--- src/rtl/ula_pkg.sv ---
// Shared op codes, FSM states and helpers for the ULA_LO sequencer.
package ula_pkg;

   localparam logic [4:0] OP_SHL   = 5'b01000;
   localparam logic [4:0] OP_SAR   = 5'b01001;
   localparam logic [4:0] OP_ZERO  = 5'b10000;
   localparam logic [4:0] OP_AND   = 5'b10001;
   localparam logic [4:0] OP_PASSB = 5'b10011;
   localparam logic [4:0] OP_PASSA = 5'b10101;
   localparam logic [4:0] OP_XOR   = 5'b10110;
   localparam logic [4:0] OP_ONE   = 5'b11111;

   typedef enum logic [1:0] {
      IDLE,
      RUN,
      DONE
   } state_t;

   function automatic logic is_shift(input logic [4:0] op);
      return (op == OP_SHL) || (op == OP_SAR);
   endfunction

   function automatic logic is_valid_op(input logic [4:0] op);
      return op[4] || is_shift(op);
   endfunction

endpackage

--- src/rtl/ula_lo_ctrl_if.sv ---
// Request/response handshake bundle between issue logic and the sequencer.
interface ula_lo_ctrl_if #(
   parameter int BITS = 8
);
   localparam int CW = $clog2(BITS + 1);

   logic            req_valid;
   logic            req_ready;
   logic [BITS-1:0] req_a;
   logic [BITS-1:0] req_b;
   logic [4:0]      req_op;
   logic [CW-1:0]   req_cnt;
   logic            clr;
   logic            rsp_valid;
   logic            rsp_ready;
   logic [BITS-1:0] rsp_resu;
   logic            rsp_c;
   logic            rsp_s;
   logic            rsp_z;
   logic            rsp_o;
   logic            rsp_err;

   modport master (
      output req_valid, req_a, req_b, req_op, req_cnt,
      output clr, rsp_ready,
      input  req_ready, rsp_valid, rsp_resu,
      input  rsp_c, rsp_s, rsp_z, rsp_o, rsp_err
   );

   modport slave (
      input  req_valid, req_a, req_b, req_op, req_cnt,
      input  clr, rsp_ready,
      output req_ready, rsp_valid, rsp_resu,
      output rsp_c, rsp_s, rsp_z, rsp_o, rsp_err
   );

endinterface

--- src/rtl/ula_lo.sv ---
// Logic-only ALU: single-step shifts plus a 16-function bitwise unit.
module ula_lo
   import ula_pkg::*;
#(
   parameter int BITS = 8
) (
   input  logic [BITS-1:0] a,
   input  logic [BITS-1:0] b,
   input  logic [4:0]      op,
   output logic [BITS-1:0] resu
);

   logic [3:0] lop;

   assign lop = op[3:0];

   // Logic ops: op[3:0] is a truth table indexed by {~b, ~a} per bit
   always_comb begin
      resu = '0;
      unique case (1'b1)
         op == OP_SHL: resu = {a[BITS-2:0], 1'b0};
         op == OP_SAR: resu = {a[BITS-1], a[BITS-1:1]};
         op[4]: begin
            for (int i = 0; i < BITS; i++) begin
               resu[i] = lop[{~b[i], ~a[i]}];
            end
         end
         default: resu = '0;
      endcase
   end

endmodule

--- src/rtl/ula_lo_ctrl.sv ---
// Multi-cycle sequencer around ULA_LO: iterates shifts, returns
// result and flags over a valid/ready response channel.
module ula_lo_ctrl
   import ula_pkg::*;
#(
   parameter int BITS = 8
) (
   input logic          clk,
   input logic          rst_n,
   ula_lo_ctrl_if.slave bus
);

   localparam int CW = $clog2(BITS + 1);

   state_t          state;
   logic [BITS-1:0] wa;
   logic [BITS-1:0] wb;
   logic [4:0]      wop;
   logic [CW-1:0]   wcnt;
   logic            wc;

   logic            req_ready;
   logic            rsp_valid;
   logic [BITS-1:0] rsp_resu;
   logic            rsp_c;
   logic            rsp_s;
   logic            rsp_z;
   logic            rsp_err;

   logic [BITS-1:0] alu_resu;
   logic            shift;
   logic            step;
   logic            last;
   logic            step_c;

   logic [BITS-1:0] fin_resu;
   logic            fin_c;
   logic            fin_s;
   logic            fin_z;
   logic            fin_err;
   logic            std_logic_op;

   ula_lo #(
      .BITS(BITS)
   ) u_alu (
      .a   (wa),
      .b   (wb),
      .op  (wop),
      .resu(alu_resu)
   );

   assign shift  = is_shift(wop);
   assign step   = shift && (wcnt != '0);
   assign last   = !shift || (wcnt <= CW'(1));
   assign step_c = (wop == OP_SHL) ? wa[BITS-1] : wa[0];

   assign std_logic_op = wop[4] && (wop != OP_ZERO)
                      && (wop != OP_PASSB) && (wop != OP_ONE);

   always_comb begin
      fin_resu = rsp_resu;
      fin_c    = rsp_c;
      fin_s    = rsp_s;
      fin_z    = rsp_z;
      fin_err  = 1'b0;
      unique case (1'b1)
         shift: begin
            fin_resu = step ? alu_resu : wa;
            fin_c    = step ? step_c : wc;
            fin_s    = fin_resu[BITS-1];
            fin_z    = (fin_resu == '0);
         end
         std_logic_op: begin
            fin_resu = alu_resu;
            fin_c    = 1'b0;
            fin_s    = alu_resu[BITS-1];
            fin_z    = (alu_resu == '0);
         end
         wop == OP_ZERO: begin
            fin_resu = alu_resu;
            fin_c    = 1'b0;
            fin_z    = (alu_resu == '0);
         end
         (wop == OP_PASSB) || (wop == OP_ONE): begin
            fin_resu = alu_resu;
            fin_c    = 1'b0;
         end
         default: begin
            fin_resu = '0;
            fin_err  = 1'b1;
         end
      endcase
   end

   always_ff @(posedge clk or negedge rst_n) begin
      if (!rst_n) begin
         state     <= IDLE;
         wa        <= '0;
         wb        <= '0;
         wop       <= '0;
         wcnt      <= '0;
         wc        <= 1'b0;
         req_ready <= 1'b1;
         rsp_valid <= 1'b0;
         rsp_resu  <= '0;
         rsp_c     <= 1'b0;
         rsp_s     <= 1'b0;
         rsp_z     <= 1'b0;
         rsp_err   <= 1'b0;
      end else begin
         unique case (state)
            IDLE: begin
               if (bus.req_valid) begin
                  wa        <= bus.req_a;
                  wb        <= bus.req_b;
                  wop       <= bus.req_op;
                  wcnt      <= (bus.req_cnt > CW'(BITS)) ?
                               CW'(BITS) : bus.req_cnt;
                  wc        <= 1'b0;
                  rsp_err   <= 1'b0;
                  req_ready <= 1'b0;
                  state     <= RUN;
               end
            end
            RUN: begin
               if (bus.clr) begin
                  req_ready <= 1'b1;
                  state     <= IDLE;
               end else begin
                  if (step) begin
                     wa   <= alu_resu;
                     wc   <= step_c;
                     wcnt <= wcnt - CW'(1);
                  end
                  if (last) begin
                     rsp_resu  <= fin_resu;
                     rsp_c     <= fin_c;
                     rsp_s     <= fin_s;
                     rsp_z     <= fin_z;
                     rsp_err   <= fin_err;
                     rsp_valid <= 1'b1;
                     state     <= DONE;
                  end
               end
            end
            DONE: begin
               if (bus.rsp_ready) begin
                  rsp_valid <= 1'b0;
                  req_ready <= 1'b1;
                  state     <= IDLE;
               end
            end
            default: state <= IDLE;
         endcase
      end
   end

   assign bus.req_ready = req_ready;
   assign bus.rsp_valid = rsp_valid;
   assign bus.rsp_resu  = rsp_resu;
   assign bus.rsp_c     = rsp_c;
   assign bus.rsp_s     = rsp_s;
   assign bus.rsp_z     = rsp_z;
   assign bus.rsp_o     = 1'b0;
   assign bus.rsp_err   = rsp_err;

endmodule

--- src/flat_wrapper.sv ---
// flat-port wrapper written by rule: the top's interface ports become plain ports
module ula_lo_ctrl_flat import ula_pkg::*;
#(
   parameter int BITS = 8
)
  (clk, rst_n, bus_req_valid, bus_req_a, bus_req_b, bus_req_op, bus_req_cnt, bus_clr, bus_rsp_ready, bus_req_ready, bus_rsp_valid, bus_rsp_resu, bus_rsp_c, bus_rsp_s, bus_rsp_z, bus_rsp_o, bus_rsp_err);
  ula_lo_ctrl_if #(.BITS(BITS)) bus_i ();
  input logic clk;
  input logic rst_n;
  input wire logic [$bits(bus_i.req_valid)-1:0] bus_req_valid;
  input wire logic [$bits(bus_i.req_a)-1:0] bus_req_a;
  input wire logic [$bits(bus_i.req_b)-1:0] bus_req_b;
  input wire logic [$bits(bus_i.req_op)-1:0] bus_req_op;
  input wire logic [$bits(bus_i.req_cnt)-1:0] bus_req_cnt;
  input wire logic [$bits(bus_i.clr)-1:0] bus_clr;
  input wire logic [$bits(bus_i.rsp_ready)-1:0] bus_rsp_ready;
  output wire logic [$bits(bus_i.req_ready)-1:0] bus_req_ready;
  output wire logic [$bits(bus_i.rsp_valid)-1:0] bus_rsp_valid;
  output wire logic [$bits(bus_i.rsp_resu)-1:0] bus_rsp_resu;
  output wire logic [$bits(bus_i.rsp_c)-1:0] bus_rsp_c;
  output wire logic [$bits(bus_i.rsp_s)-1:0] bus_rsp_s;
  output wire logic [$bits(bus_i.rsp_z)-1:0] bus_rsp_z;
  output wire logic [$bits(bus_i.rsp_o)-1:0] bus_rsp_o;
  output wire logic [$bits(bus_i.rsp_err)-1:0] bus_rsp_err;
  assign bus_i.req_valid = bus_req_valid;
  assign bus_i.req_a = bus_req_a;
  assign bus_i.req_b = bus_req_b;
  assign bus_i.req_op = bus_req_op;
  assign bus_i.req_cnt = bus_req_cnt;
  assign bus_i.clr = bus_clr;
  assign bus_i.rsp_ready = bus_rsp_ready;
  assign bus_req_ready = bus_i.req_ready;
  assign bus_rsp_valid = bus_i.rsp_valid;
  assign bus_rsp_resu = bus_i.rsp_resu;
  assign bus_rsp_c = bus_i.rsp_c;
  assign bus_rsp_s = bus_i.rsp_s;
  assign bus_rsp_z = bus_i.rsp_z;
  assign bus_rsp_o = bus_i.rsp_o;
  assign bus_rsp_err = bus_i.rsp_err;
  ula_lo_ctrl #(.BITS(BITS)) u_core (.clk(clk), .rst_n(rst_n), .bus(bus_i));
endmodule
--- config.mk ---
export PLATFORM = asap7
export DESIGN_NAME = ula_lo_ctrl_flat
export DESIGN_NICKNAME = d
export VERILOG_FILES = /design/src/rtl/ula_pkg.sv /design/src/rtl/ula_lo_ctrl_if.sv /design/src/rtl/ula_lo.sv /design/src/rtl/ula_lo_ctrl.sv /design/src/flat_wrapper.sv
export SDC_FILE = /design/constraint.sdc
export NUM_CORES = 1
export LEC_CHECK = 0
export BUFFER_PORTS_ARGS = -buffer_cell BUFx2_ASAP7_75t_R
export CORE_ASPECT_RATIO = 0.9
export CORE_MARGIN = 1
export CORE_UTILIZATION = 40
export CORNER = TC
export DETAILED_ROUTE_END_ITERATION = 8
export PLACE_DENSITY = 0.66
export SKIP_LAST_GASP = 1
export SLEW_MARGIN = 20
export SYNTH_ARGS = -nofsm -noshare
export SYNTH_HDL_FRONTEND = slang
export SYNTH_SLANG_ARGS = --single-unit
--- constraint.sdc ---
# times in ps, capacitances in fF
create_clock -name clk -period 320 [get_ports clk]
set_input_delay 48 -clock clk [delete_from_list [all_inputs] [get_ports clk]]
set_output_delay 48 -clock clk [all_outputs]
set_load 5 [all_outputs]
* Word-level counts from Yosys, hierarchy flattened
Index checks and enable logic that the tools add are counted.
Storage, ports and cells: word-level logic and storage cells 141, bits in registers 42, input port bits 30, output and inout port bits 15
Operators by class: $add $sub $neg 1, multiplexer cells 51, bitwise gates (word level) 17, eq/ne operators 17, reduce and logical (&&, ||, !) cells 32, order comparisons 10
Operators with widths (count):
- case mux 8 bit (2 select lines) | 2
- AND reduction 4 bit | 7
- less-than comparator 2 x 3 -> 1 bit (second input constant) | 8
- 2-to-1 mux 8 bit | 3
- case mux 8 bit (3 select lines) | 1
- 2-to-1 mux 1 bit | 20
- NOT 1 bit | 17
- binary-select mux 1 bit (select 2 bit) | 8
- logical NOT 8 bit | 2
- 2-to-1 mux 4 bit | 4
- equality test 5 bit (second input constant) | 3
- != test 5 bit (second input constant) | 3
- case mux 1 bit (2 select lines) | 6
- equality test 5 x 4 -> 1 bit (second input constant) | 2
- nonzero test 2 bit | 5
- AND reduction 3 bit | 3
- 2-to-1 mux 2 bit | 4
- != test 2 bit (second input constant) | 4
- case mux 4 bit (2 select lines) | 1
- case mux 2 bit (3 select lines) | 1
- greater-than comparator 4 bit (second input constant) | 1
- <= comparator 4 x 1 -> 1 bit (second input constant) | 1
- logical AND 1 bit | 4
- != test 2 x 1 -> 1 bit (second input constant) | 2
- 14 further kinds | 16

* Logic depth before layout (Yosys ltp)
depth in word-level cells 9, depth in mapped cells 8, mapped depth without buffers 6

* Cells and area by module
A second synthesis with hierarchy kept.
Second synthesis, totals: cells, all modules 341, area total of the unflattened synthesis 43.682 µm²
Modules (own cells, without submodules):
- ula_lo_ctrl | area an instance 36.406 µm², seq. area each 15.921 µm², instances 1, cells each 262
- ula_lo | area an instance 7.275 µm², seq. area each 0.000 µm², instances 1, cells each 79

* Worst setup path after synthesis
Ideal clock, no wire load.
kind register -> register, from register u_core.wcnt[2], to register u_core.wa[2], setup slack 16.6 ps, data required time 311.6 ps, period minus slack after synthesis 303.4 ps, setup time 8.4 ps, data arrival time 295.0 ps, buffers on the path 1, cell stages (with the launch flop) 8, path through DFFASRHQNx1 > AND4x2 > OR4x2 > BUFx6f > AND2x2 > AO21x1 > OA211x2 > AO21x2
Between the ends: cells in the longest elaborated chain, start to end 5
RTL lines:
- start: declaration | line ula_lo_ctrl.sv:19 | logic [CW-1:0] wcnt;
- start signal: assignment | line ula_lo_ctrl.sv:117 | wcnt <= (bus.req_cnt > CW'(BITS)) ?
- start signal: assignment | line ula_lo_ctrl.sv:133 | wcnt <= wcnt - CW'(1);
- nonzero test 4 bit | line ula_lo_ctrl.sv:53 | assign step = shift && (wcnt != '0);
- logical AND 1 bit | line ula_lo_ctrl.sv:53
- 2-to-1 mux 8 bit (2 in a row)
- case mux 8 bit (2 select lines)
- end signal: assignment | line ula_lo_ctrl.sv:114 | wa <= bus.req_a;
- end signal: assignment | line ula_lo_ctrl.sv:131 | wa <= alu_resu;
- end: declaration | line ula_lo_ctrl.sv:16 | logic [BITS-1:0] wa;
Every way passes these cells. The select of a mux whose other input is x is not followed. A chain may end at the register's enable or synchronous reset.

* Final worst setup path
from register u_core.wop[3], to register u_core.rsp_z, in the netlist u_core.bus.rsp_z
Between the ends: cells in the longest elaborated chain, start to end 7, elaborated cells on any way between the ends 37, classes of those cells eq/ne (6); mux (19); reduce/logical (12)
RTL lines:
- start: declaration | line ula_lo_ctrl.sv:18 | logic [4:0] wop;
- start signal: assignment | line ula_lo_ctrl.sv:116 | wop <= bus.req_op;
- parallel branches: the longest is 7 deep, another holds case mux 8 bit (3 select lines)
- end signal: assignment | line ula_lo_ctrl.sv:139 | rsp_z <= fin_z;
- end: declaration | line ula_lo_ctrl.sv:27 | logic rsp_z;
Several ways; the timed one is not identified. The select of a mux whose other input is x is not followed.

==> summary.txt <==
Yosys
  – Syn Inst Count: 320
  – Avg Inst Size Synth: between 0.1 and 0.15 um2
  – Post-synthesis sequential area ratio: 0.382
  – Ys Warns: 1
  – Ys flop type: DFFASRHQNx1
  – Synth top cells by count: AO21x1 (48), DFFASRHQNx1 (42), INVx1 (36)
  – Top-count cell post-synth: AO21x1
  – Synth Cell Area: 41.6 um2
  – Synth Register Bits: between 40 and 50
  – Post-synth ARST share: 1.00
  – Area leader, netlist: DFFASRHQNx1
  – Synth area leaders: DFFASRHQNx1 (38%), AO21x1 (10%), OA211x2 (7.3%), NAND2x1 (6.3%), NOR2x1 (5.0%)
  – Top-area cell type share of the netlist area: 0.382
  – Post-synth cell types: 38

STA
  – Fmax: 3190 MHz
  – Final min period: 313 ps
  – Worst-Margin Slew: 103 ps
  – Final WS setup: 6.60 ps
  – Final Hold Fails: 1
  – Unrepaired setup endpoints after global routing: no
  – Hold WS: -0.0435 ps
  – Setup tns final: 0 ps
  – Number of max-slew violations in the final report: 0
  – Setup Viol. Count Final: 0
  – Slew Limit Headroom: 0.677
  – Fin crit share: 0.979
  – Skew final: 4.00 ps

Global route
  – First-pass GRT wire length: 1480 um
  – Number of global-route vias before repair: a little over 3k
  – Largest net degree at the start of global routing: 29
  – Remaining global-route overflow: 0
  – Total track usage: 0.0769

Finish
  – Share of cells above drive strength 1: 0.349
  – Synth-to-Final Area Change: 19.7%
  – Diodes inserted: 0
  – Post-layout util: 0.493
  – Nets: 445

CTS
  – Clock Sinks: 42
  – Clock root buffer: BUFx4
  – Hold_buf cts: 0
  – Clock Tree Buf Depth: 2
  – CTS clk-pin slew, worst paths: 25 ps
  – Htree depth: 2
  – Clk Latency, worst-skew pair: 57 ps
  – # Post-CTS Setup Buffers: 0
  – CTS tree: built
  – Cts repair resizes: 0
  – TritonCTS Buffers: 5

Route
  – First-pass DRT Iterations: 4
  – DR vias/cell: 6.83
  – M4 WL post-DR: around 120 um
  – Drt drc: 0
  – Via count: 3321
  – Average wire per cell in the routed design: between 1.5 and 2 um
  – DRT iter0 DRCs: 88
  – WL M3: approximately 420 um
  – Routed length on M2: around 360 um
  – Routed Antenna Nets: 0
  – Overall routed net length: ~930 um
  – Top routing layer used: M5

Power
  – Leak: 0.0328 uW
  – PD cells: 23700 nW/um2
  – Peak VDD IR: 0.00704 V

Die
  – Die Ht: 11.7 um
  – Die ar.: 149 um2
  – Die X: 12.8 um
  – Core Box Area: 101 um2
  – Rows: 35
  – Number of I/O pins: 45
  – Starting Density: 0.412

Critical path
  – CP Launch Type: register
  – Worst-path fanout max: 16
  – CP required: ~360 ps
  – CP arrival: 353 ps
  – Critical path class: register to register
  – CP Capture Type: register

Status
  – Failing checks: negative hold slack
  – Status: finished with violations

Placed design
  – Setup WS pre-CTS: 16.5 ps
  – Detailed Place HPWL: between 700 and 800 um
  – Port bufs: 43
  – RePlAce Congestion: about 0.6

Flow run
  – Max-cap violations: 0

Min path
  – Worst hold path class: input pin to asynchronous set/reset pin
cell families (layout without fill, tap and decap cells):
family	Yosys count	after routing	synth area share
AO/OA/AOI/OAI	119	119	0.306
AND/OR/NAND/NOR	97	97	0.215
XOR/XNOR	2	2	0.00771
flip-flops	42	42	0.382
other	2	43	0.00210
buffers and inverters	58	113	0.0869
path summary, 6_finish.rpt:
| kind | depth (start not counted) | end | slack [ps] | from |
|---|---|---|---|---|
| setup / recovery | 6 | u_core.bus.rsp_z | 7 | u_core.wop[3] |
| hold / removal | 1 | u_core.wb[1] | -0.04 | rst_n |
| setup reg to reg | 6 | u_core.bus.rsp_z | 7 | u_core.wop[3] |
| hold reg to reg | 1 | u_core.bus.rsp_resu[4] | 58 | u_core.bus.rsp_resu[4] |
| max in group asynchronous | 2 | u_core.wa[7] | 231 | rst_n |
| min in group clk | 2 | u_core.wop[2] | 8 | bus_req_op[2] |
state kept, by name, indices dropped and copies added (netlist names), 2 cells and up:
| name | cells |
|---|---|
| u_core.state | 2 |
| u_core.wb | 8 |
| u_core.wcnt | 4 |
| u_core.wop | 5 |
| u_core.bus.rsp_resu | 8 |
| u_core.wa | 8 |
where the power goes:
| group | internal [uW] | leakage [uW] | switching [uW] |
|---|---|---|---|
| clock network | 54.8 | 0.00121 | 49.7 |
| registers | 261 | 0.00727 | 74.2 |
| logic | 350 | 0.0243 | 392 |
| total | 666 | 0.0328 | 516 |
critical path, stage by stage, from the launching register on:
cell and delay (ps):
DFFASRHQNx1 64, BUFx3 37, OR4x2 74, NOR3x1 18, OA211x2 29, AND5x1 43
OA31x2 27
placed cells by master, fill, tap and decap left out, drive strengths merged:
cell type   n
OA22        1
OA21       14
OR3         6
XNOR2       2
AO21       50
NOR2       24
AO221       3
OAI21       5
TIELO       1
NAND2      30
INV        37
NAND3       1
OR5         2
AO222       1
OR2         5
AND2       12
NOR3        2
AND5        2
AO32        6
AOI21       9
OA211      26
OR4         4
TIEHI      42
BUF        76
AOI211      3
OA31        1
AND3        6
AND4        3
DFFASRHQN  42
cell type report:
cell class / instances / area [um2]
fillers: 522 / 51.2
multi-input cells: 218 / 22.0
clock buffers: 8 / 0.962
inverters: 37 / 1.63
repair buffers: 68 / 5.38
well taps: 70 / 2.04
tie cells: 43 / 1.88
flip-flops and latches: 42 / 15.9
stage by stage:
step                      instance area [um2]  hold slack [ps]  total power [uW]  instances
after floorplan                          43.4             21.3               951        361
after global placement                   48.9             58.3              1070        478
after detailed placement                 48.9             59.1              1080        478
after CTS                                49.8             1.46              1180        486
after global routing                     49.8            0.750              1230        486
final                                    49.8          -0.0435              1180        486
layer usage:
| layer | up-vias | global-route usage |
|---|---|---|
| M7 | - | 0 |
| M6 | 0 | 0 |
| M5 | 0 | 0.0191 |
| M4 | 33 | 0.0280 |
| M3 | 231 | 0.141 |
| M2 | 1799 | 0.189 |
| M1 | 1258 | - |
Note: power is estimated with default switching activity, not from simulation.
